This run uses the ASAP7 PDK with modified .lib files. The gates' delay, capacitance and power values were changed, so the results differ from those of the original ASAP7. The other PDK files (.lef, .gds, wire RC) are unchanged.

### config.mk
export PLATFORM = asap7
export DESIGN_NAME = obstacle_scroller
export DESIGN_NICKNAME = d
export VERILOG_FILES = /design/src/rtl/obstacle_scroller.sv
export SDC_FILE = /design/constraint.sdc
export NUM_CORES = 1
export LEC_CHECK = 0
export BC_NLDM_LIB_FILES = /design/modified/asap7sc7p5t_AO_RVT_FF_nldm_211120.lib /design/modified/asap7sc7p5t_INVBUF_RVT_FF_nldm_220122.lib /design/modified/asap7sc7p5t_OA_RVT_FF_nldm_211120.lib /design/modified/asap7sc7p5t_SIMPLE_RVT_FF_nldm_211120.lib /design/modified/asap7sc7p5t_SEQ_RVT_FF_nldm_220123.lib
export BUFFER_PORTS_ARGS = -buffer_cell BUFx2_ASAP7_75t_R
export CAP_MARGIN = 25
export CORE_MARGIN = 1.2
export CORE_UTILIZATION = 55
export CORNER = BC
export DETAILED_ROUTE_END_ITERATION = 16
export PLACE_DENSITY_LB_ADDON = 0.05
export SLEW_MARGIN = 20
export SYNTH_ARGS = -nofsm -noshare
export SYNTH_HDL_FRONTEND = slang
export SYNTH_SLANG_ARGS = --single-unit
### constraint.sdc
# times in ps, capacitances in fF
create_clock -name clk -period 710 [get_ports clk]
set_input_delay 71 -clock clk [delete_from_list [all_inputs] [get_ports clk]]
set_output_delay 71 -clock clk [all_outputs]
set_load 5 [all_outputs]
### src/rtl/obstacle_scroller.sv
// Obstacle generator for the T-Rex game: NUM_OB channels scroll round a circular track and drive a scanned LED matrix.
// Latency: ob_pos/ob_type/step_tick/fast_mode are register outputs; row/col follow a slot or position change by 1 cycle.
// Backpressure: none; pause holds the step divider while the LFSR and the display scan keep running.
//
// Ports:
//   clk          system clock
//   flag_restart synchronous active-high restart; beats every other event in the same cycle
//   pause        1 = freeze scrolling (step divider holds)
//   row          row drive, active high, for the obstacle in the current scan slot
//   col          column drive, active low (0 = lit)
//   ob_pos       packed positions, channel i at [8i+7:8i]
//   ob_type      packed types, channel i at [2i+1:2i]
//   step_tick    one-cycle pulse coincident with each position update
//   fast_mode    1 once LEVEL_STEPS steps have been taken since restart
module obstacle_scroller #(
    parameter int          DISP_W      = 16,
    parameter int          DISP_H      = 8,
    parameter int          TRACK_LEN   = 51,
    parameter int          NUM_OB      = 3,
    parameter int          FIRST_POS   = 13,
    parameter int          SPACING     = 11,
    parameter int          STEP_SLOW   = 12500000,
    parameter int          STEP_FAST   = 10000000,
    parameter int          LEVEL_STEPS = 40,
    parameter int          SCAN_DIV    = 500,
    parameter logic [15:0] LFSR_SEED   = 16'hACE1
) (
    input  logic                  clk,
    input  logic                  flag_restart,
    input  logic                  pause,
    output logic [DISP_H-1:0]     row,
    output logic [DISP_W-1:0]     col,
    output logic [NUM_OB*8-1:0]   ob_pos,
    output logic [NUM_OB*2-1:0]   ob_type,
    output logic                  step_tick,
    output logic                  fast_mode
);

    // ------------------------------------------------------------------
    // Derived widths and constants
    // ------------------------------------------------------------------
    localparam int STEP_MAX = (STEP_SLOW > STEP_FAST) ? STEP_SLOW : STEP_FAST;
    localparam int DIV_W    = $clog2(STEP_MAX + 1);
    localparam int CNT_W    = $clog2(LEVEL_STEPS + 1) > 0 ? $clog2(LEVEL_STEPS + 1) : 1;
    localparam int SCAN_W   = $clog2(SCAN_DIV + 1);
    localparam int SLOT_W   = (NUM_OB > 1) ? $clog2(NUM_OB) : 1;

    localparam logic [DIV_W-1:0]  SLOW_LAST = DIV_W'(STEP_SLOW - 1);
    localparam logic [DIV_W-1:0]  FAST_LAST = DIV_W'(STEP_FAST - 1);
    localparam logic [CNT_W-1:0]  LEVEL_CNT = CNT_W'(LEVEL_STEPS);
    localparam logic [SCAN_W-1:0] SCAN_LAST = SCAN_W'(SCAN_DIV - 1);
    localparam logic [SLOT_W-1:0] SLOT_LAST = SLOT_W'(NUM_OB - 1);
    localparam logic [7:0]        POS_LAST  = 8'(TRACK_LEN - 1);

    // Obstacle type encoding
    localparam logic [1:0] T_BOX       = 2'd0;
    localparam logic [1:0] T_POST      = 2'd1;
    localparam logic [1:0] T_HIGH_BIRD = 2'd2;
    localparam logic [1:0] T_LOW_BIRD  = 2'd3;

    // ------------------------------------------------------------------
    // State
    // ------------------------------------------------------------------
    logic [7:0]        pos_q  [NUM_OB];
    logic [7:0]        pos_d  [NUM_OB];
    logic [1:0]        type_q [NUM_OB];
    logic [1:0]        type_d [NUM_OB];

    logic [15:0]       lfsr_q,     lfsr_d;
    logic [DIV_W-1:0]  div_q,      div_d;
    logic [CNT_W-1:0]  step_cnt_q, step_cnt_d;
    logic              fast_q,     fast_d;
    logic              tick_q,     tick_d;
    logic [SCAN_W-1:0] scan_q,     scan_d;
    logic [SLOT_W-1:0] slot_q,     slot_d;
    logic [DISP_H-1:0] row_q,      row_d;
    logic [DISP_W-1:0] col_q,      col_d;

    logic              step_now;
    logic [DIV_W-1:0]  period_last;

    // ------------------------------------------------------------------
    // LFSR: 16-bit Fibonacci, taps 16,14,13,11 (bits 15,13,12,10)
    // ------------------------------------------------------------------
    always_comb begin
        lfsr_d = {lfsr_q[14:0], lfsr_q[15] ^ lfsr_q[13] ^ lfsr_q[12] ^ lfsr_q[10]};
    end

    // ------------------------------------------------------------------
    // Step divider. The period is chosen from the registered mode, so a
    // mode change made at a step edge only affects the following period.
    // ------------------------------------------------------------------
    always_comb begin
        period_last = fast_q ? FAST_LAST : SLOW_LAST;
        step_now    = 1'b0;
        div_d       = div_q;
        if (!pause) begin
            // >= rather than == so a stale count can never run away
            if (div_q >= period_last) begin
                div_d    = '0;
                step_now = 1'b1;
            end else begin
                div_d = div_q + 1'b1;
            end
        end
    end

    // ------------------------------------------------------------------
    // Level tracking
    // ------------------------------------------------------------------
    always_comb begin
        step_cnt_d = step_cnt_q;
        fast_d     = fast_q;
        tick_d     = step_now;
        if (step_now && (step_cnt_q != LEVEL_CNT)) begin
            step_cnt_d = step_cnt_q + 1'b1;
        end
        if (step_now && (step_cnt_d == LEVEL_CNT)) begin
            fast_d = 1'b1;
        end
    end

    // ------------------------------------------------------------------
    // Obstacle movement. All channels wrapping on the same step share the
    // same respawn type because they all sample the same LFSR state.
    // ------------------------------------------------------------------
    always_comb begin
        for (int i = 0; i < NUM_OB; i++) begin
            pos_d[i]  = pos_q[i];
            type_d[i] = type_q[i];
            if (step_now) begin
                if (pos_q[i] == 8'd0) begin
                    pos_d[i]  = POS_LAST;
                    type_d[i] = lfsr_q[1:0];
                end else begin
                    pos_d[i] = pos_q[i] - 8'd1;
                end
            end
        end
    end

    // ------------------------------------------------------------------
    // Display scan: one channel per slot, SCAN_DIV cycles per slot.
    // ------------------------------------------------------------------
    logic [7:0]        cur_pos;
    logic [1:0]        cur_type;
    logic [7:0]        trail_pos;
    logic              wide;
    logic [DISP_W-1:0] occ;
    logic [DISP_H-1:0] row_mask;

    always_comb begin
        scan_d = scan_q + 1'b1;
        slot_d = slot_q;
        if (scan_q == SCAN_LAST) begin
            scan_d = '0;
            slot_d = (slot_q == SLOT_LAST) ? '0 : slot_q + 1'b1;
        end
    end

    always_comb begin
        cur_pos   = pos_q[slot_q];
        cur_type  = type_q[slot_q];
        wide      = (cur_type != T_POST);
        // Trailing column of a two-wide obstacle wraps round the track,
        // so an obstacle at TRACK_LEN-1 shows its tail at column 0.
        trail_pos = (cur_pos == POS_LAST) ? 8'd0 : cur_pos + 8'd1;

        // Comparing against each column index keeps only columns < DISP_W.
        occ = '0;
        for (int c = 0; c < DISP_W; c++) begin
            occ[c] = (cur_pos == 8'(c)) || (wide && (trail_pos == 8'(c)));
        end

        row_mask = '0;
        case (cur_type)
            T_BOX, T_POST: begin
                row_mask[0] = 1'b1;
                row_mask[1] = 1'b1;
            end
            T_HIGH_BIRD: row_mask[3] = 1'b1;
            T_LOW_BIRD:  row_mask[2] = 1'b1;
            default:     row_mask    = '0;
        endcase

        // Nothing visible: blank the row so no stray pixels light up.
        row_d = (occ == '0) ? '0 : row_mask;
        col_d = ~occ;
    end

    // ------------------------------------------------------------------
    // Registers. Restart wins over every other event, including a step.
    // ------------------------------------------------------------------
    always_ff @(posedge clk) begin
        if (flag_restart) begin
            for (int i = 0; i < NUM_OB; i++) begin
                pos_q[i]  <= 8'(FIRST_POS + i * SPACING);
                type_q[i] <= 2'(i % 3);
            end
            lfsr_q     <= LFSR_SEED;
            div_q      <= '0;
            step_cnt_q <= '0;
            fast_q     <= 1'b0;
            tick_q     <= 1'b0;
            scan_q     <= '0;
            slot_q     <= '0;
            row_q      <= '0;
            col_q      <= '1;
        end else begin
            for (int i = 0; i < NUM_OB; i++) begin
                pos_q[i]  <= pos_d[i];
                type_q[i] <= type_d[i];
            end
            lfsr_q     <= lfsr_d;
            div_q      <= div_d;
            step_cnt_q <= step_cnt_d;
            fast_q     <= fast_d;
            tick_q     <= tick_d;
            scan_q     <= scan_d;
            slot_q     <= slot_d;
            row_q      <= row_d;
            col_q      <= col_d;
        end
    end

    // ------------------------------------------------------------------
    // Outputs: direct register views
    // ------------------------------------------------------------------
    always_comb begin
        for (int i = 0; i < NUM_OB; i++) begin
            ob_pos[8*i +: 8]  = pos_q[i];
            ob_type[2*i +: 2] = type_q[i];
        end
    end

    assign row       = row_q;
    assign col       = col_q;
    assign step_tick = tick_q;
    assign fast_mode = fast_q;

endmodule

### asap7_excerpts/config.mk
# Some lines of asap7/config.mk
# A value set with ?= is a default, which the design's own settings replace.
export DONT_USE_CELLS          = *x1p*_ASAP7* *xp*_ASAP7*
export DONT_USE_CELLS          += SDF* ICG*
export IO_PLACER_H             ?= M4
export IO_PLACER_V             ?= M5
export MIN_ROUTING_LAYER       ?= M2
export MIN_CLK_ROUTING_LAYER   ?= M4
export MAX_ROUTING_LAYER       ?= M7
### asap7_excerpts/tech.lef
# Some lines of asap7/lef/asap7_tech_1x_201209.lef
LAYER M1
  TYPE ROUTING ;
  DIRECTION VERTICAL ;
  PITCH 0.036 ;
  WIDTH 0.018 ;
END M1
LAYER M2
  TYPE ROUTING ;
  DIRECTION HORIZONTAL ;
  WIDTH 0.018 ;
  PITCH 0.045 0.036 ;
END M2
LAYER M3
  TYPE ROUTING ;
  DIRECTION VERTICAL ;
  PITCH 0.036 ;
  WIDTH 0.018 ;
END M3
LAYER M4
  TYPE ROUTING ;
  DIRECTION HORIZONTAL ;
  PITCH 0.048 ;
  WIDTH 0.024 ;
END M4
LAYER M5
  TYPE ROUTING ;
  DIRECTION VERTICAL ;
  PITCH 0.048 ;
  WIDTH 0.024 ;
END M5
LAYER M6
  TYPE ROUTING ;
  DIRECTION HORIZONTAL ;
  PITCH 0.064 ;
  WIDTH 0.032 ;
END M6
LAYER M7
  TYPE ROUTING ;
  DIRECTION VERTICAL ;
  PITCH 0.064 ;
  WIDTH 0.032 ;
  TYPE ROUTING ;
  DIRECTION VERTICAL ;
END M7
# Some lines of asap7/lef/asap7sc7p5t_28_R_1x_220121a.lef
SITE asap7sc7p5t
  CLASS CORE ;
  SIZE 0.054 BY 0.270 ;
END asap7sc7p5t
### asap7_excerpts/setRC.tcl
# Some lines of asap7/setRC.tcl
# kohm/um and fF/um, for estimates until the routed wires are extracted.
set_layer_rc -layer M2 -resistance 4.62311E-02 -capacitance 1.84542E-01
set_layer_rc -layer M3 -resistance 3.63251E-02 -capacitance 1.53955E-01
set_layer_rc -layer M4 -resistance 2.03083E-02 -capacitance 1.89434E-01
set_layer_rc -layer M5 -resistance 1.93005E-02 -capacitance 1.71593E-01
set_layer_rc -layer M6 -resistance 1.18619E-02 -capacitance 1.76146E-01
set_layer_rc -layer M7 -resistance 1.25311E-02 -capacitance 1.47030E-01
set_wire_rc -signal -resistance 3.23151E-02 -capacitance 1.73323E-01
set_wire_rc -clock -resistance 5.13971E-02 -capacitance 1.44549E-01
### asap7_excerpts/modified/cells.lib
/* modified .lib (not the original values) */
/* An excerpt, not the whole library; the values are the modified ones that the flow read. Cells:
   for some kinds of gate, the type with the most instances after synthesis (run 1). It also covers
   part of the worst setup path after synthesis (run 1). Some of that path's arcs have their delay
   table, with only the index points near the path's slews and loads. The other tables are samples,
   cut to their first index points. Units and nominal conditions, the same in each file, are given
   once. Other cells, attributes and tables are omitted. */
/* /design/modified/asap7sc7p5t_AO_RVT_FF_nldm_211120.lib (modified) */
library (asap7sc7p5t_AO_RVT_FF_nldm_211120) {
  delay_model : table_lookup;
  capacitive_load_unit (1,ff);
  leakage_power_unit : "1pW";
  time_unit : "1ps";
  voltage_unit : "1V";
  nom_voltage : 0.77;
  lu_table_template (delay_template_7x7_x1) {
    variable_1 : input_net_transition;
    variable_2 : total_output_net_capacitance;
  }
  cell (AO21x1_ASAP7_75t_R) {
    area : 0.08748;
    leakage_power () {
      value : 110.72;
    }
    pin (Y) {
      direction : output;
      function : "(A1 * A2) + (B)";
    }
    pin (A1) {
      direction : input;
      capacitance : 0.514607;
    }
    pin (A2) {
      direction : input;
      capacitance : 0.526364;
    }
    pin (B) {
      direction : input;
      capacitance : 0.526604;
    }
  }
  cell (AOI211x1_ASAP7_75t_R) {
    area : 0.17496;
    pin (Y) {
      direction : output;
      function : "(!A1 * !B * !C) + (!A2 * !B * !C)";
      timing () {
        related_pin : "A2";
        timing_sense : negative_unate;
        timing_type : combinational;
        cell_rise (delay_template_7x7_x1) {
          index_1 ("5, 10");
          index_2 ("0.72, 1.44");
          values ( \
            "12.8453, 16.6873", \
            "14.1307, 18.012" \
          );
        }
      }
    }
    pin (A1) {
      direction : input;
      capacitance : 0.760089;
    }
    pin (A2) {
      direction : input;
      capacitance : 0.82751;
    }
    pin (B) {
      direction : input;
      capacitance : 0.809311;
    }
    pin (C) {
      direction : input;
      capacitance : 0.879534;
    }
  }
}
/* /design/modified/asap7sc7p5t_INVBUF_RVT_FF_nldm_220122.lib (modified) */
library (asap7sc7p5t_INVBUF_RVT_FF_nldm_211120) {
  lu_table_template (delay_template_7x7_x1) {
    variable_1 : input_net_transition;
    variable_2 : total_output_net_capacitance;
  }
  cell (BUFx2_ASAP7_75t_R) {
    area : 0.0729;
    leakage_power () {
      value : 89.588;
    }
    pin (Y) {
      direction : output;
      function : "A";
      timing () {
        related_pin : "A";
        timing_sense : positive_unate;
        timing_type : combinational;
        cell_rise (delay_template_7x7_x1) {
          index_1 ("5, 10, 20");
          index_2 ("1.44, 2.88, 5.76");
          values ( \
            "16.4262, 19.3866, 24.636", \
            "18.4, 21.3528, 26.6054", \
            "21.8979, 24.8323, 30.0716" \
          );
        }
      }
    }
    pin (A) {
      direction : input;
      capacitance : 0.594353;
    }
  }
  cell (INVx1_ASAP7_75t_R) {
    area : 0.04374;
    leakage_power () {
      value : 65.2324;
    }
    pin (Y) {
      direction : output;
      function : "!A";
      timing () {
        related_pin : "A";
        timing_sense : negative_unate;
        timing_type : combinational;
        cell_rise (delay_template_7x7_x1) {
          index_1 ("5, 10");
          index_2 ("0.72, 1.44, 2.88");
          values ( \
            "5.97175, 8.24243, 12.6888", \
            "7.67116, 10.176, 14.6023" \
          );
        }
      }
    }
    pin (A) {
      direction : input;
      capacitance : 0.45809;
    }
  }
}
/* /design/modified/asap7sc7p5t_OA_RVT_FF_nldm_211120.lib (modified) */
library (asap7sc7p5t_OA_RVT_FF_nldm_211120) {
  lu_table_template (delay_template_7x7_x1) {
    variable_1 : input_net_transition;
    variable_2 : total_output_net_capacitance;
  }
  cell (OA21x2_ASAP7_75t_R) {
    area : 0.10206;
    leakage_power () {
      value : 267.568;
    }
    pin (Y) {
      direction : output;
      function : "(A1 * B) + (A2 * B)";
      timing () {
        related_pin : "A1";
        timing_sense : positive_unate;
        timing_type : combinational;
        cell_rise (delay_template_7x7_x1) {
          index_1 ("5, 10");
          index_2 ("1.44, 2.88, 5.76");
          values ( \
            "14.5177, 16.8666, 20.8902", \
            "15.8742, 18.2237, 22.2441" \
          );
        }
      }
    }
    pin (A1) {
      direction : input;
      capacitance : 0.420483;
    }
    pin (A2) {
      direction : input;
      capacitance : 0.440973;
    }
    pin (B) {
      direction : input;
      capacitance : 0.432698;
    }
  }
}
/* /design/modified/asap7sc7p5t_SIMPLE_RVT_FF_nldm_211120.lib (modified) */
library (asap7sc7p5t_SIMPLE_RVT_FF_nldm_250407) {
  lu_table_template (delay_template_7x7) {
    variable_1 : input_net_transition;
    variable_2 : total_output_net_capacitance;
  }
  power_lut_template (power_template_7x7) {
    variable_1 : input_transition_time;
    variable_2 : total_output_net_capacitance;
  }
  cell (AND3x1_ASAP7_75t_R) {
    area : 0.08748;
    cell_leakage_power : 69.6409;
    leakage_power () {
      value : 69.6409;
    }
    pin (Y) {
      direction : output;
      function : "(A * B * C)";
      timing () {
        related_pin : "A";
        timing_sense : positive_unate;
        timing_type : combinational;
        cell_rise (delay_template_7x7) {
          index_1 ("5, 10");
          index_2 ("0.72, 1.44");
          values ( \
            "14.431, 16.7764", \
            "15.5814, 17.9138" \
          );
        }
      }
      internal_power () {
        related_pin : "C";
        rise_power (power_template_7x7) {
          index_1 ("5, 10");
          index_2 ("0.72, 1.44");
          values ( \
            "0.445414, 0.45751", \
            "0.43228, 0.444245" \
          );
        }
      }
    }
    pin (A) {
      direction : input;
      capacitance : 0.640256;
    }
    pin (B) {
      direction : input;
      capacitance : 0.600198;
    }
    pin (C) {
      direction : input;
      capacitance : 0.632509;
    }
  }
  cell (NAND2x1_ASAP7_75t_R) {
    area : 0.08748;
    cell_leakage_power : 152.618;
    leakage_power () {
      value : 152.618;
    }
    pin (Y) {
      direction : output;
      function : "(!A) + (!B)";
      timing () {
        related_pin : "A";
        timing_sense : negative_unate;
        timing_type : combinational;
        cell_rise (delay_template_7x7) {
          index_1 ("5, 10, 20");
          index_2 ("0.72, 1.44");
          values ( \
            "10.7018, 13.4649", \
            "12.9637, 15.7433", \
            "16.9661, 20.2734" \
          );
        }
      }
      internal_power () {
        related_pin : "B";
        rise_power (power_template_7x7) {
          index_1 ("5, 10, 20");
          index_2 ("0.72, 1.44");
          values ( \
            "0.248632, 0.271836", \
            "0.226767, 0.246899", \
            "0.219037, 0.231081" \
          );
        }
      }
    }
    pin (A) {
      direction : input;
      capacitance : 0.852394;
    }
    pin (B) {
      direction : input;
      capacitance : 0.853634;
    }
  }
  cell (NOR2x1_ASAP7_75t_R) {
    area : 0.08748;
    cell_leakage_power : 61.011;
    leakage_power () {
      value : 61.011;
    }
    pin (Y) {
      direction : output;
      function : "(!A * !B)";
      timing () {
        related_pin : "A";
        timing_sense : negative_unate;
        timing_type : combinational;
        cell_rise (delay_template_7x7) {
          index_1 ("5, 10");
          index_2 ("0.72, 1.44");
          values ( \
            "5.01103, 6.40619", \
            "5.91112, 7.35081" \
          );
        }
      }
    }
    pin (A) {
      direction : input;
      capacitance : 0.827974;
    }
    pin (B) {
      direction : input;
      capacitance : 0.839184;
    }
  }
  cell (OR2x2_ASAP7_75t_R) {
    area : 0.08748;
    pin (Y) {
      direction : output;
      function : "(A) + (B)";
      timing () {
        related_pin : "B";
        timing_sense : positive_unate;
        timing_type : combinational;
        cell_fall (delay_template_7x7) {
          index_1 ("10, 20");
          index_2 ("1.44, 2.88, 5.76");
          values ( \
            "20.0187, 22.789, 27.4216", \
            "23.4417, 26.1966, 30.8397" \
          );
        }
      }
    }
    pin (A) {
      direction : input;
      capacitance : 0.488001;
    }
    pin (B) {
      direction : input;
      capacitance : 0.486236;
    }
  }
  cell (OR3x1_ASAP7_75t_R) {
    area : 0.08748;
    cell_leakage_power : 104.842;
    leakage_power () {
      value : 104.842;
    }
    pin (Y) {
      direction : output;
      function : "(A) + (B) + (C)";
    }
    pin (A) {
      direction : input;
      capacitance : 0.555641;
    }
    pin (B) {
      direction : input;
      capacitance : 0.521209;
    }
    pin (C) {
      direction : input;
      capacitance : 0.549328;
    }
  }
  cell (OR5x1_ASAP7_75t_R) {
    area : 0.11664;
    pin (Y) {
      direction : output;
      function : "(A) + (B) + (C) + (D) + (E)";
      timing () {
        related_pin : "A";
        timing_sense : positive_unate;
        timing_type : combinational;
        cell_fall (delay_template_7x7) {
          index_1 ("5, 10");
          index_2 ("2.88, 5.76");
          values ( \
            "37.4672, 47.0734", \
            "38.5926, 48.2032" \
          );
        }
      }
      timing () {
        related_pin : "D";
        timing_sense : positive_unate;
        timing_type : combinational;
        cell_fall (delay_template_7x7) {
          index_1 ("10, 20, 40");
          index_2 ("1.44, 2.88, 5.76");
          values ( \
            "39.6917, 45.5042, 55.1133", \
            "41.5598, 47.369, 56.9799", \
            "44.7452, 50.5865, 60.2062" \
          );
        }
      }
      timing () {
        related_pin : "E";
        timing_sense : positive_unate;
        timing_type : combinational;
        cell_fall (delay_template_7x7) {
          index_1 ("20, 40");
          index_2 ("2.88, 5.76");
          values ( \
            "47.5993, 57.1838", \
            "50.3088, 59.929" \
          );
        }
      }
    }
    pin (A) {
      direction : input;
      capacitance : 0.482239;
    }
    pin (B) {
      direction : input;
      capacitance : 0.444106;
    }
    pin (C) {
      direction : input;
      capacitance : 0.442403;
    }
    pin (D) {
      direction : input;
      capacitance : 0.442748;
    }
    pin (E) {
      direction : input;
      capacitance : 0.477402;
    }
  }
  cell (TIELOx1_ASAP7_75t_R) {
    area : 0.04374;
    cell_leakage_power : 2.48533;
    leakage_power () {
      value : 2.48533;
    }
    pin (L) {
      direction : output;
      function : "0";
    }
  }
  cell (XOR2x2_ASAP7_75t_R) {
    area : 0.16038;
    cell_leakage_power : 353.293;
    leakage_power () {
      value : 353.293;
    }
    pin (Y) {
      direction : output;
      function : "(A * !B) + (!A * B)";
      timing () {
        related_pin : "A";
        timing_sense : non_unate;
        timing_type : combinational;
        cell_rise (delay_template_7x7) {
          index_1 ("5, 10, 20");
          index_2 ("1.44, 2.88, 5.76");
          values ( \
            "28.1651, 31.3172, 36.6832", \
            "29.9542, 33.1114, 38.4762", \
            "33.0656, 36.2255, 41.5937" \
          );
        }
      }
    }
    pin (A) {
      direction : input;
      capacitance : 0.846452;
    }
    pin (B) {
      direction : input;
      capacitance : 0.919479;
    }
  }
}
/* /design/modified/asap7sc7p5t_SEQ_RVT_FF_nldm_220123.lib (modified) */
library (asap7sc7p5t_SEQ_RVT_FF_nldm_220123) {
  lu_table_template (delay_template_7x7) {
    variable_1 : input_net_transition;
    variable_2 : total_output_net_capacitance;
  }
  power_lut_template (passive_power_template_7x1) {
    variable_1 : input_transition_time;
  }
  cell (DFFHQNx1_ASAP7_75t_R) {
    area : 0.2916;
    leakage_power () {
      value : 221.526;
    }
    pin (QN) {
      direction : output;
      function : "IQN";
      timing () {
        related_pin : "CLK";
        timing_sense : non_unate;
        timing_type : rising_edge;
        cell_rise (delay_template_7x7) {
          index_1 ("5, 10");
          index_2 ("0.72, 1.44");
          values ( \
            "28.0166, 30.7815", \
            "29.3221, 32.054" \
          );
        }
      }
    }
    pin (CLK) {
      direction : input;
      capacitance : 0.365407;
      internal_power () {
        when : "(!D * !QN)";
        fall_power (passive_power_template_7x1) {
          index_1 ("5, 10, 20");
          values ( \
            "0.605849, 0.600958, 0.596606" \
          );
        }
      }
    }
    pin (D) {
      direction : input;
      capacitance : 0.434945;
    }
    ff (IQN,IQNN) {
      clocked_on : "CLK";
      next_state : "!D";
    }
  }
}
The following results are with the modified .lib, not the original.
## Cells and area after synthesis (run 1), for the excerpt's cell types

Cells by type:

| cell | count | total area (um^2) |
|---|---|---|
| DFFHQNx1 | 110 | 32.076 |
| INVx1 | 77 | 3.368 |
| AND3x1 | 61 | 5.336 |
| NAND2x1 | 47 | 4.112 |
| OR3x1 | 43 | 3.762 |
| BUFx2 | 42 | 3.062 |
| AO21x1 | 30 | 2.624 |
| OA21x2 | 22 | 2.245 |
| NOR2x1 | 17 | 1.487 |
| OR2x2 | 15 | 1.312 |
| OR5x1 | 11 | 1.283 |
| AOI211x1 | 10 | 1.750 |
| XOR2x2 | 6 | 0.962 |
| TIELOx1 | 1 | 0.044 |
| other types (21) | 129 | 16.884 |
| total | 621 | 80.307 |

## Worst setup path after synthesis (run 1), arc by arc

Ideal clock, no wire load.

| launch | value |
|---|---|
| path type | input port to flip-flop |
| arrival at the input port | 71.0 ps |

Arcs:

| cell | pins | edges | slew at the input (ps) | fanout | load (fF) | arc delay (ps) |
|---|---|---|---|---|---|---|
| OR5x1 | A -> Y | fall -> fall | 0.0 | 6 | 3.46 | 38.3 |
| OR5x1 | D -> Y | fall -> fall | 28.7 | 5 | 3.20 | 49.8 |
| OR5x1 | E -> Y | fall -> fall | 27.4 | 5 | 2.95 | 48.8 |
| OR5x1 | E -> Y | fall -> fall | 26.1 | 5 | 3.01 | 48.9 |
| OR4x2 | D -> Y | fall -> fall | 26.3 | 3 | 1.93 | 40.5 |
| OR2x2 | B -> Y | fall -> fall | 15.1 | 2 | 1.42 | 21.7 |
| AOI211x1 | A2 -> Y | fall -> rise | 9.2 | 1 | 0.43 | 12.4 |

| end of the path | value |
|---|---|
| arrival time | 331.4 ps |
| required time | 699.9 ps |
| setup slack | 368.5 ps |

The following results are with the modified .lib, not the original.
==> results of run 1 <==
worst min-delay path by stage:
stage	startpoint	end	slack (ps)	cells after the start
5_1_grt	lfsr_q[7]	lfsr_q[8]	25	1
3_3_place_gp	lfsr_q[8]	lfsr_q[9]	25	1
2_1_floorplan	lfsr_q[11]	lfsr_q[12]	25	1
6_report	lfsr_q[7]	lfsr_q[8]	23	1
4_1_cts	lfsr_q[8]	lfsr_q[9]	24	1
3_5_place_dp	lfsr_q[7]	lfsr_q[8]	25	1
cell type report:
class	instances	area (µm²)	share of cell area
multi-input cells	391	41.8	0.485
flip-flops and latches	110	32.1	0.373
repair buffers	57	4.32	0.0501
inverters	77	3.37	0.0391
well taps	88	2.57	0.0298
clock buffers	12	1.27	0.0147
clock inverters	4	0.539	0.00627
tie cells	4	0.175	0.00203
placed cells by master, fill, tap and decap left out, types with 6 or more instances in the layout:
master    Yosys  layout
AO31x2       11      11
NAND2x1      47      47
OR4x1        24      24
AO211x2       6       6
INVx1        77      78
OA21x2       22      22
AND2x2       24      24
DFFHQNx1    110     110
AOI211x1     10      10
AO21x1       30      30
OA211x2       8       8
OAI21x1       9       9
BUFx2        42      54
BUFx4         0       9
NOR2x1       17      17
OR5x1        11      11
OR2x2        15      15
AND3x1       61      61
XOR2x2        6       6
OR3x1        43      43
cell families after synthesis:
family / Yosys count / share of synthesized area
AOI/OAI and AO/OA: 119 / 0.198
and+or+nand+nor: 262 / 0.302
buffers and inverters: 119 / 0.0801
DFF: 110 / 0.399
other: 1 / 0.000545
xor gates and xnor gates: 10 / 0.0200
cells in the mapped netlist, types with 6 or more instances:
cell,instances
AND2x2,24
AND3x1,61
AO211x2,6
AO21x1,30
AO31x2,11
AOI211x1,10
BUFx2,42
DFFHQNx1,110
INVx1,77
NAND2x1,47
NOR2x1,17
OA211x2,8
OA21x2,22
OAI21x1,9
OR2x2,15
OR3x1,43
OR4x1,24
OR5x1,11
XOR2x2,6
registers in the layout, indices dropped and copies added (netlist names), 2 cells and up, named ones only:
signal,flops
div_q,24
pos_q,24
col,16
lfsr_q,16
scan_q,9
step_cnt_q,6
type_q,6
row,3
slot_q,2
report_power, final:
part / internal, µW / switching, µW
clock network: 34.6 / 60.8
logic: 5.10 / 7.91
registers: 195 / 2.64
total: 235 / 71.4
metal layers:
metal	up-vias	GRT usage	part of all wire
M1	2197	-	-
M2	2989	0.197	0.42
M7	-	0	0
M3	292	0.164	0.48
M5	0	0.0218	0.026
M6	0	0	0
M4	43	0.0246	0.074
worst register-to-register path: cells and delay by family (launching register included):
kind	cells	stage delay, ps
AO/OA/AOI/OAI	4	134
AND/OR/NAND/NOR	2	77
flip-flops	1	68
buffers and inverters	1	58
per-stage QoR:
stage / util / worst slack [ps] / instances / cell area (µm²) / power [µW]
2_1_floorplan: - / 369 / 624 / 80.4 / 217
3_3_place_gp: 0.590 / 337 / 725 / 84.0 / 219
3_5_place_dp: 0.592 / 336 / 727 / 84.3 / 219
4_1_cts: 0.604 / 370 / 743 / 86.1 / 308
5_1_grt: 0.604 / 354 / 743 / 86.1 / 316
6_report: 0.604 / 365 / 743 / 86.1 / 306
==> impl_metrics.py, run 1 <==
metrics = {
    "outcome": {
        "run_status": "complete, no violations",
    },
    "global_routing": {
        "grt_pass1_vias": 4996,
        "grt_pass1_wl_um": 2320,
        "grt_usage": 0.0837,
        "grt.overflow.total": 0,
        "grt_max_degree": 43,
    },
    "clocking": {
        "cts_tree": "done",
        "postCtsSetupRepairBufs": 0,
        "cts.clk_slew.worst_paths_ps": 24,
        "cts.sinks": 110,
        "cts_resized": 0,
        "ctsHoldBuffers": 0,
        "clk_latency_ps": 64,
        "root_buffer": "BUFx4",
        "numCtsBuffers": 9,
        "htreeDepth": 3,
        "cts.path.max_buffers": 2,
    },
    "drt": {
        "wl_per_cell_um": 1.92,
        "totalWireLength_um": 1430,
        "num_vias": 5521,
        "drtIter0Drc": 120,
        "drc_errors": 0,
        "wl_m2_um": 604,
        "via_per_inst": 7.43,
        "wl_m4_um": 105,
        "drtAntennaViolNets": 0,
        "wl_m3_um": 680,
        "dr.pass1.iters": 2,
    },
    "logic_synthesis": {
        "ys_ff_latch": 110,
        "mappedNetlistArea_um2": 80.3,
        "synth_warnings": 3,
        "synthTopCellsByArea": "DFFHQNx1, AND3x1, NAND2x1, OR3x1, INVx1",
        "syn_inst": 621,
        "ys_types": 35,
        "async_flop_share": 0,
        "yosysSeqAreaShare": 0.399,
        "avgSynthCellArea_um2": 0.129,
        "yosys.area.top_type": "DFFHQNx1",
        "yosysTopAreaCellShare": 0.399,
        "ys_dominant_reg_cell": "DFFHQNx1",
    },
    "worst_setup_path": {
        "arrival_ps": 399,
        "ff2ff_path_depth": 7,
        "worstSetupEndpoint": "row[1]",
        "cpPeakStageDelay_ps": 68,
        "worstReg2RegEnd": "row[1]",
        "crit_family": "compound AO/OA/AOI/OAI gates",
        "path_cells": "INVx1, OR3x1, AO22x1, OR4x1, AO221x1, AO22x1, AOI211x1",
        "cp_slowest_cell": "DFFHQNx1",
        "r2r_slack_ps": 365,
        "cp.buffers_inverters": 1,
        "cp_common_cell": "AO22x1",
        "crit_type": "flop to flop",
        "cp-start-kind": "flop",
        "path_depth": 7,
        "cp-end-kind": "flop",
        "worst-path-max-fanout": 21,
        "critical_path_required_ps": 764,
    },
    "finish": {
        "fillers": 735,
        "diodes": 0,
        "fin_nets": 653,
        "drive_gt1_frac": 0.279,
        "area_growth_pct": 7.17,
    },
    "hold_path": {
        "hold_class": "flop to flop",
    },
    "floorplan": {
        "initial_core_util": 0.564,
        "die_h_um": 14.5,
        "die-area_um2": 210,
        "coreArea_um2": 142,
        "ios": 59,
        "fp.dieW_um": 14.5,
        "placementRows": 44,
    },
    "timing": {
        "rsz0062_at_grt": "no",
        "drv_slew": 0,
        "slew_headroom": 0.298,
        "period_needed_ps": 345,
        "finalHoldViolCount": 0,
        "finalSetupViolCount": 0,
        "setup_tns_ps": 0,
        "clock.fmax_mhz": 2900,
        "worst_clock_skew_ps": 3.53,
        "period_share": 0.486,
        "tightest_slew_ps": 225,
        "fin_hold_ws_ps": 23.2,
    },
    "placed_design": {
        "portBuffers": 54,
        "hpwl_um": 1050,
        "globalplace.congestion": 0.539,
    },
    "power_and_ir_drop": {
        "power_density_mw_per_mm2": 3560,
        "ir_drop_mv": 1.03,
        "leakage_uw": 0.0844,
    },
    "flow_run": {
        "cap_violations": 0,
    },
}
(Power assumes the default switching activity.)
==> inputs of run 2 (changes only) <==
--- a/config.mk
+++ b/config.mk
@@ -5,6 +5,7 @@
 export SDC_FILE = /design/constraint.sdc
 export NUM_CORES = 1
 export LEC_CHECK = 0
+export ABC_AREA = 1
 export BC_NLDM_LIB_FILES = /design/modified/asap7sc7p5t_AO_RVT_FF_nldm_211120.lib /design/modified/asap7sc7p5t_INVBUF_RVT_FF_nldm_220122.lib /design/modified/asap7sc7p5t_OA_RVT_FF_nldm_211120.lib /design/modified/asap7sc7p5t_SIMPLE_RVT_FF_nldm_211120.lib /design/modified/asap7sc7p5t_SEQ_RVT_FF_nldm_220123.lib
 export BUFFER_PORTS_ARGS = -buffer_cell BUFx2_ASAP7_75t_R
 export CAP_MARGIN = 25
==> constraint.sdc (replaced) <==
# times in ps, capacitances in fF
create_clock -name clk -period 310 [get_ports clk]
set_input_delay 31 -clock clk [delete_from_list [all_inputs] [get_ports clk]]
set_output_delay 31 -clock clk [all_outputs]
set_load 5 [all_outputs]
The following results are with the modified .lib, not the original.
==> run 2 against run 1 <==
Against the previous run: non-clock buffer count rose by 5; area after synthesis rose by 16%; sequential power rose by 130%; global-route usage fell by 0.50 points; clock power rose by 130%; worst hold slack got worse by 16 ps; critical path type unchanged; critical endpoint unchanged.
==> impl_metrics.py, run 2 <==
metrics = {
    "drt": {
        "via_per_inst": 6.27,
        "drc_errors": 0,
        "wl_per_cell_um": 1.60,
        "top_layer_used": "M5",
        "wl_m4_um": 81,
        "wl_m3_um": 758,
        "wl_m2_um": 617,
        "drtAntennaViolNets": 0,
        "drtIter0Drc": 112,
        "totalWireLength_um": 1500,
        "dr.pass1.iters": 4,
        "num_vias": 5864,
    },
    "global_routing": {
        "grt_pass1_wl_um": 2520,
        "grt_usage": 0.0787,
        "grt_pass1_vias": 5648,
        "grt.overflow.total": 0,
        "grt_max_degree": 35,
    },
    "hold_path": {
        "hold_class": "input pin to flop",
    },
    "floorplan": {
        "placementRows": 47,
        "initial_core_util": 0.566,
        "coreArea_um2": 164,
        "die-area_um2": 237,
        "die_h_um": 15.4,
        "fp.dieW_um": 15.4,
        "ios": 59,
    },
    "logic_synthesis": {
        "yosysSeqAreaShare": 0.345,
        "synth_most_common_cell": "INVx1",
        "yosys.area.top_type": "DFFHQNx1",
        "syn_inst": 809,
        "avgSynthCellArea_um2": 0.115,
        "mappedNetlistArea_um2": 93.1,
        "ys_dominant_reg_cell": "DFFHQNx1",
        "synthTopCellsByArea": "DFFHQNx1, NOR2x1, INVx1, NOR3x1, OAI21x1",
        "synth_warnings": 3,
        "yosysTopAreaCellShare": 0.345,
        "async_flop_share": 0,
        "ys_types": 33,
        "yosys-top-cells-count": "INVx1, NOR2x1, DFFHQNx1, AND3x1",
        "ys_ff_latch": 110,
    },
    "worst_setup_path": {
        "cp_slowest_cell": "DFFHQNx1",
        "cp-end-kind": "flop",
        "cpPeakStageDelay_ps": 60,
        "path_cells": "INVx1, NOR3x1, NOR2x1, NOR2x1, NAND2x1, OAI21x1, NOR3x1, INVx1, OAI21x1, NOR2x1, INVx1, NOR2x1, NAND2x1, NOR2x1, NOR3x1",
        "crit_type": "flop to flop",
        "critical_path_required_ps": 365,
        "arrival_ps": 324,
        "worstSetupEndpoint": "row[1]",
        "r2r_slack_ps": 41,
        "cp.buffers_inverters": 3,
        "cp-start-kind": "flop",
        "ff2ff_path_depth": 15,
        "cp_common_cell": "NOR2x1",
        "worstReg2RegEnd": "row[1]",
        "path_depth": 15,
        "crit_family": "simple AND/OR/NAND/NOR gates",
        "worst-path-max-fanout": 12,
    },
    "timing": {
        "fin_hold_ws_ps": 7.61,
        "finalHoldViolCount": 0,
        "period_needed_ps": 269,
        "slew_headroom": 0.753,
        "finalSetupViolCount": 0,
        "rsz0062_at_grt": "no",
        "clock.fmax_mhz": 3720,
        "setup_tns_ps": 0,
        "drv_slew": 0,
        "period_share": 0.867,
        "tightest_slew_ps": 79.0,
        "worst_clock_skew_ps": 4.77,
    },
    "clocking": {
        "cts.path.max_buffers": 2,
        "cts_tree": "done",
        "htreeDepth": 3,
        "numCtsBuffers": 9,
        "postCtsSetupRepairBufs": 0,
        "ctsHoldBuffers": 2,
        "clk_latency_ps": 64,
        "cts.clk_slew.worst_paths_ps": 27,
        "root_buffer": "BUFx4",
        "cts.sinks": 110,
        "cts_resized": 0,
    },
    "finish": {
        "diodes": 0,
        "area_growth_pct": 5.69,
        "fin_nets": 839,
        "stdcell_area_um2": 98.4,
        "final_cell_mix": "INVx1, NOR2x1, DFFHQNx1",
        "utilization": 0.598,
        "final_common_cell": "INVx1",
        "top_regs": "div_q x24, pos_q x24",
        "drive_gt1_frac": 0.229,
    },
    "placed_design": {
        "hpwl_um": 1180,
        "postPlaceCellArea_um2": 96.2,
        "globalplace.congestion": 0.549,
        "portBuffers": 54,
    },
    "outcome": {
        "run_status": "complete, no violations",
    },
    "power_and_ir_drop": {
        "ir_drop_mv": 2.06,
        "power_density_mw_per_mm2": 7200,
        "leakage_uw": 0.0999,
    },
    "flow_run": {
        "cap_violations": 0,
    },
}
## run 2: cell types whose count changed after synthesis, moves of 10 or more
| cell | previous run | this run |
|---|---|---|
| AND2x2 | 24 | 35 |
| AO21x1 | 30 | 15 |
| AO31x2 | 11 | 0 |
| BUFx2 | 42 | 32 |
| BUFx3 | 0 | 11 |
| INVx1 | 77 | 163 |
| INVx2 | 0 | 16 |
| NOR2x1 | 17 | 153 |
| NOR3x1 | 0 | 37 |
| OAI21x1 | 9 | 45 |
| OR2x2 | 15 | 0 |
| OR3x1 | 43 | 0 |
| OR4x1 | 24 | 2 |
| OR5x1 | 11 | 0 |
## run 2: logic make-up (layout without fill, tap and decap cells)
logic type                count (synthesis)  count (layout)  share of synthesized area
and+or+nand+nor                         332             332                      0.345
DFF                                     110             110                      0.345
other                                     1               4                   0.000470
xor gates and xnor gates                 17              17                     0.0294
buffers and inverters                   230             259                      0.134
AOI/OAI and AO/OA                       119             119                      0.146
## run 2: stage by stage
step / setup slack, ps / power, µW / std cells
after floorplan: 85.5 / 500 / 812
after CTS: 42.3 / 715 / 935
after global placement: 45.3 / 503 / 917
after detailed placement: 45.3 / 503 / 917
after global routing: 27.0 / 732 / 935
final: 41.1 / 709 / 935
## run 2: per-layer routing
layer,vias up,global-route usage
M1,2493,-
M2,3123,0.175
M3,202,0.165
M4,46,0.0156
M5,0,0.0253
M6,0,0
M7,-,0
## run 2: worst min path at each step
stage / start / endpoint / slack (ps) / depth (start not counted)
2_1_floorplan: lfsr_q[11] / lfsr_q[12] / 25 / 1
3_3_place_gp: lfsr_q[11] / lfsr_q[12] / 25 / 1
3_5_place_dp: lfsr_q[3] / lfsr_q[4] / 25 / 1
4_1_cts: pause / div_q[1] / 5 / 4
5_1_grt: pause / div_q[1] / 5 / 4
6_report: pause / div_q[1] / 8 / 4
## run 2: final cells by class
| type | count | area [µm²] |
|---|---|---|
| fillers | 899 | 66.1 |
| multi-input cells | 468 | 48.5 |
| flip-flops and latches | 110 | 32.1 |
| inverters | 181 | 8.28 |
| repair buffers | 62 | 4.61 |
| well taps | 94 | 2.74 |
| clock inverters | 7 | 1.12 |
| clock buffers | 9 | 0.919 |
| tie cells | 4 | 0.175 |
## run 2: tightest hold or removal path: stages
cell     delay, ps
BUFx2           13
BUFx2           22
OAI21x1          7
AND3x1          10
## run 2: power by group
part	switching [µW]	total (µW)	internal, µW
logic	21.0	34.1	13.1
clock network	155	223	68.4
registers	4.70	452	447
==> inputs of run 3 (changes only) <==
--- a/config.mk
+++ b/config.mk
@@ -13,6 +13,7 @@
 export CORE_UTILIZATION = 55
 export CORNER = BC
 export DETAILED_ROUTE_END_ITERATION = 16
+export GPL_TIMING_DRIVEN = 0
 export PLACE_DENSITY_LB_ADDON = 0.05
 export SLEW_MARGIN = 20
 export SYNTH_ARGS = -nofsm -noshare
==> constraint.sdc (replaced) <==
# times in ps, capacitances in fF
create_clock -name clk -period 227 [get_ports clk]
set_input_delay 22.7 -clock clk [delete_from_list [all_inputs] [get_ports clk]]
set_output_delay 22.7 -clock clk [all_outputs]
set_load 5 [all_outputs]
The following results are with the modified .lib, not the original.
==> run 3 against run 2 <==
Against the previous run: the run now ends with negative setup slack unresolved; clock power is 42% higher; flip-flop and latch count stayed put; fmax rose by 15%; worst setup slack lost 49 ps; combinational power grew 52%; design area is 5.6% higher; power increased by 39%; utilization is 3.3 points higher; clock skew down 0.56 ps; critical path depth is 3 lower.
==> impl_metrics.py, run 3 (same netlist as run 2, synthesis figures left out) <==
metrics = {
    "timing": {
        "setup_ws_ps": -7.50,
        "setup_tns_ps": -134,
        "tightest_slew_ps": 51.9,
        "period_share": 1.03,
        "worst_clock_skew_ps": 4.21,
        "finalSetupViolCount": 35,
        "rsz0062_at_grt": "yes",
        "period_needed_ps": 234,
        "clock.fmax_mhz": 4260,
        "drv_slew": 0,
        "slew_headroom": 0.838,
        "finalHoldViolCount": 0,
    },
    "worst_setup_path": {
        "cp-start-kind": "flop",
        "worst-path-max-fanout": 10,
        "crit_type": "flop to flop",
        "cp.buffers_inverters": 5,
        "crit_family": "buffers and inverters",
        "cp-end-kind": "flop",
        "cpPeakStageDelay_ps": 34,
        "arrival_ps": 291,
        "path_depth": 12,
        "critical_path_required_ps": 284,
        "path_cells": "BUFx6f, INVx8, AO21x2, NOR3x1, NAND2x2, NOR3x1, OAI21x1, BUFx6f, BUFx12f, NAND2x1, OA211x2, INVx2",
        "ff2ff_path_depth": 12,
        "r2r_slack_ps": -7,
        "cp_slowest_cell": "DFFHQNx1",
    },
    "clocking": {
        "root_buffer": "BUFx4",
        "cts.clk_slew.worst_paths_ps": 25,
        "htreeDepth": 3,
        "numCtsBuffers": 9,
        "cts_tree": "done",
        "cts.sinks": 110,
        "cts.path.max_buffers": 2,
        "clk_latency_ps": 64,
    },
    "power_and_ir_drop": {
        "ir_drop_mv": 3.52,
        "leakage_uw": 0.108,
        "total_power_uw": 986,
        "power_density_mw_per_mm2": 9490,
    },
    "global_routing": {
        "grt_pass1_vias": 5828,
        "grt_pass1_wl_um": 2670,
        "grt_max_degree": 19,
        "grt.overflow.total": 0,
        "grt_usage": 0.0844,
    },
    "floorplan": {
        "fp.dieW_um": 15.4,
        "coreArea_um2": 164,
        "initial_core_util": 0.566,
        "ios": 59,
        "die_h_um": 15.4,
        "die-area_um2": 237,
        "placementRows": 47,
    },
    "finish": {
        "fillers": 955,
        "drive_gt1_frac": 0.289,
        "area_growth_pct": 11.6,
        "final_common_cell": "INVx1",
        "fin_nets": 892,
        "final_cell_mix": "INVx1, NOR2x1, DFFHQNx1",
        "diodes": 0,
        "top_regs": "div_q x24, pos_q x24",
    },
    "drt": {
        "dr.pass1.iters": 3,
        "drc_errors": 0,
        "drtIter0Drc": 86,
        "num_vias": 6139,
        "totalWireLength_um": 1620,
        "wl_per_cell_um": 1.64,
        "via_per_inst": 6.21,
        "drtAntennaViolNets": 0,
    },
    "placed_design": {
        "globalplace.congestion": 0.553,
        "portBuffers": 53,
        "hpwl_um": 1260,
    },
    "flow_run": {
        "cap_violations": 0,
    },
    "hold_path": {
        "hold_class": "input pin to flop",
        "holdPathStages": 4,
    },
    "outcome": {
        "failed_checks": "negative setup slack",
        "run_status": "complete, but fails checks",
    },
}
run 3: cell count changes in the layout (fill, tap and decap cells not counted), moves of 4 or more:
cell / delta
BUFx2: +32
BUFx3: +10
BUFx6f: +9
INVx1: -7
INVx2: +5
INVx4: +4
NOR2x1: -4
NOR2x2: +4
run 3: power by group:
group	switching (µW)	total [µW]	internal, µW
Combinational	31.0	51.9	20.9
Sequential	6.40	617	610
Clock	202	317	115
run 3: what timing repair did:
item / CTS / global route
cloned: 3 / 0
hold buffers: 4 / 0
pin swaps: 7 / 0
endpoints found under the setup margin: 38 / 50
endpoints found under the hold margin: 4 / 0
resized for setup: 29 / 2
setup buffers: 6 / 0
run 3: final timing paths:
check	start	end
setup / recovery	fast_mode	pos_q[0][2]
hold / removal	flag_restart	lfsr_q[1]
setup reg to reg	fast_mode	pos_q[0][2]
hold reg to reg	lfsr_q[3]	lfsr_q[4]
run 3: worst reg2reg max path, stage by stage, from the launching register on:
cell      delay, ps
DFFHQNx1         34
BUFx6f           23
INVx8            11
AO21x2           25
NOR3x1           10
NAND2x2          13
NOR3x1            9
OAI21x1          13
BUFx6f           26
BUFx12f          24
NAND2x1           9
OA211x2          24
INVx2             6
run 3: through the flow:
stage           util  cell area [µm²]  cells  hold WS (ps)  setup slack (ps)
4_1_cts        0.631              104    988          14.0             -7.90
5_1_grt        0.632              104    988          13.2             -18.0
2_1_floorplan      -             93.2    812          24.6              2.53
6_report       0.632              104    988          14.5             -7.50
3_5_place_dp   0.607             99.8    959          25.0             -16.7
3_3_place_gp   0.607             99.8    959          24.9             -15.3
run 3: metal layers:
layer / up-vias / global-route usage / wire [µm]
M5: 0 / 0.0144 / 26
M1: 2601 / - / -
M7: - / 0 / 0
M4: 38 / 0.0235 / 100
M2: 3274 / 0.187 / 665
M6: 0 / 0 / 0
M3: 226 / 0.181 / 832
run 3: cell type report:
cell class	count	area (µm²)	share of cell area
clock buffers	11	1.27	0.0122
repair buffers	65	4.91	0.0473
tie cells	4	0.175	0.00168
flip-flops and latches	110	32.1	0.309
clock inverters	5	0.860	0.00828
well taps	94	2.74	0.0264
multi-input cells	469	48.9	0.471
plain buffers	49	4.48	0.0431
inverters	181	8.46	0.0814
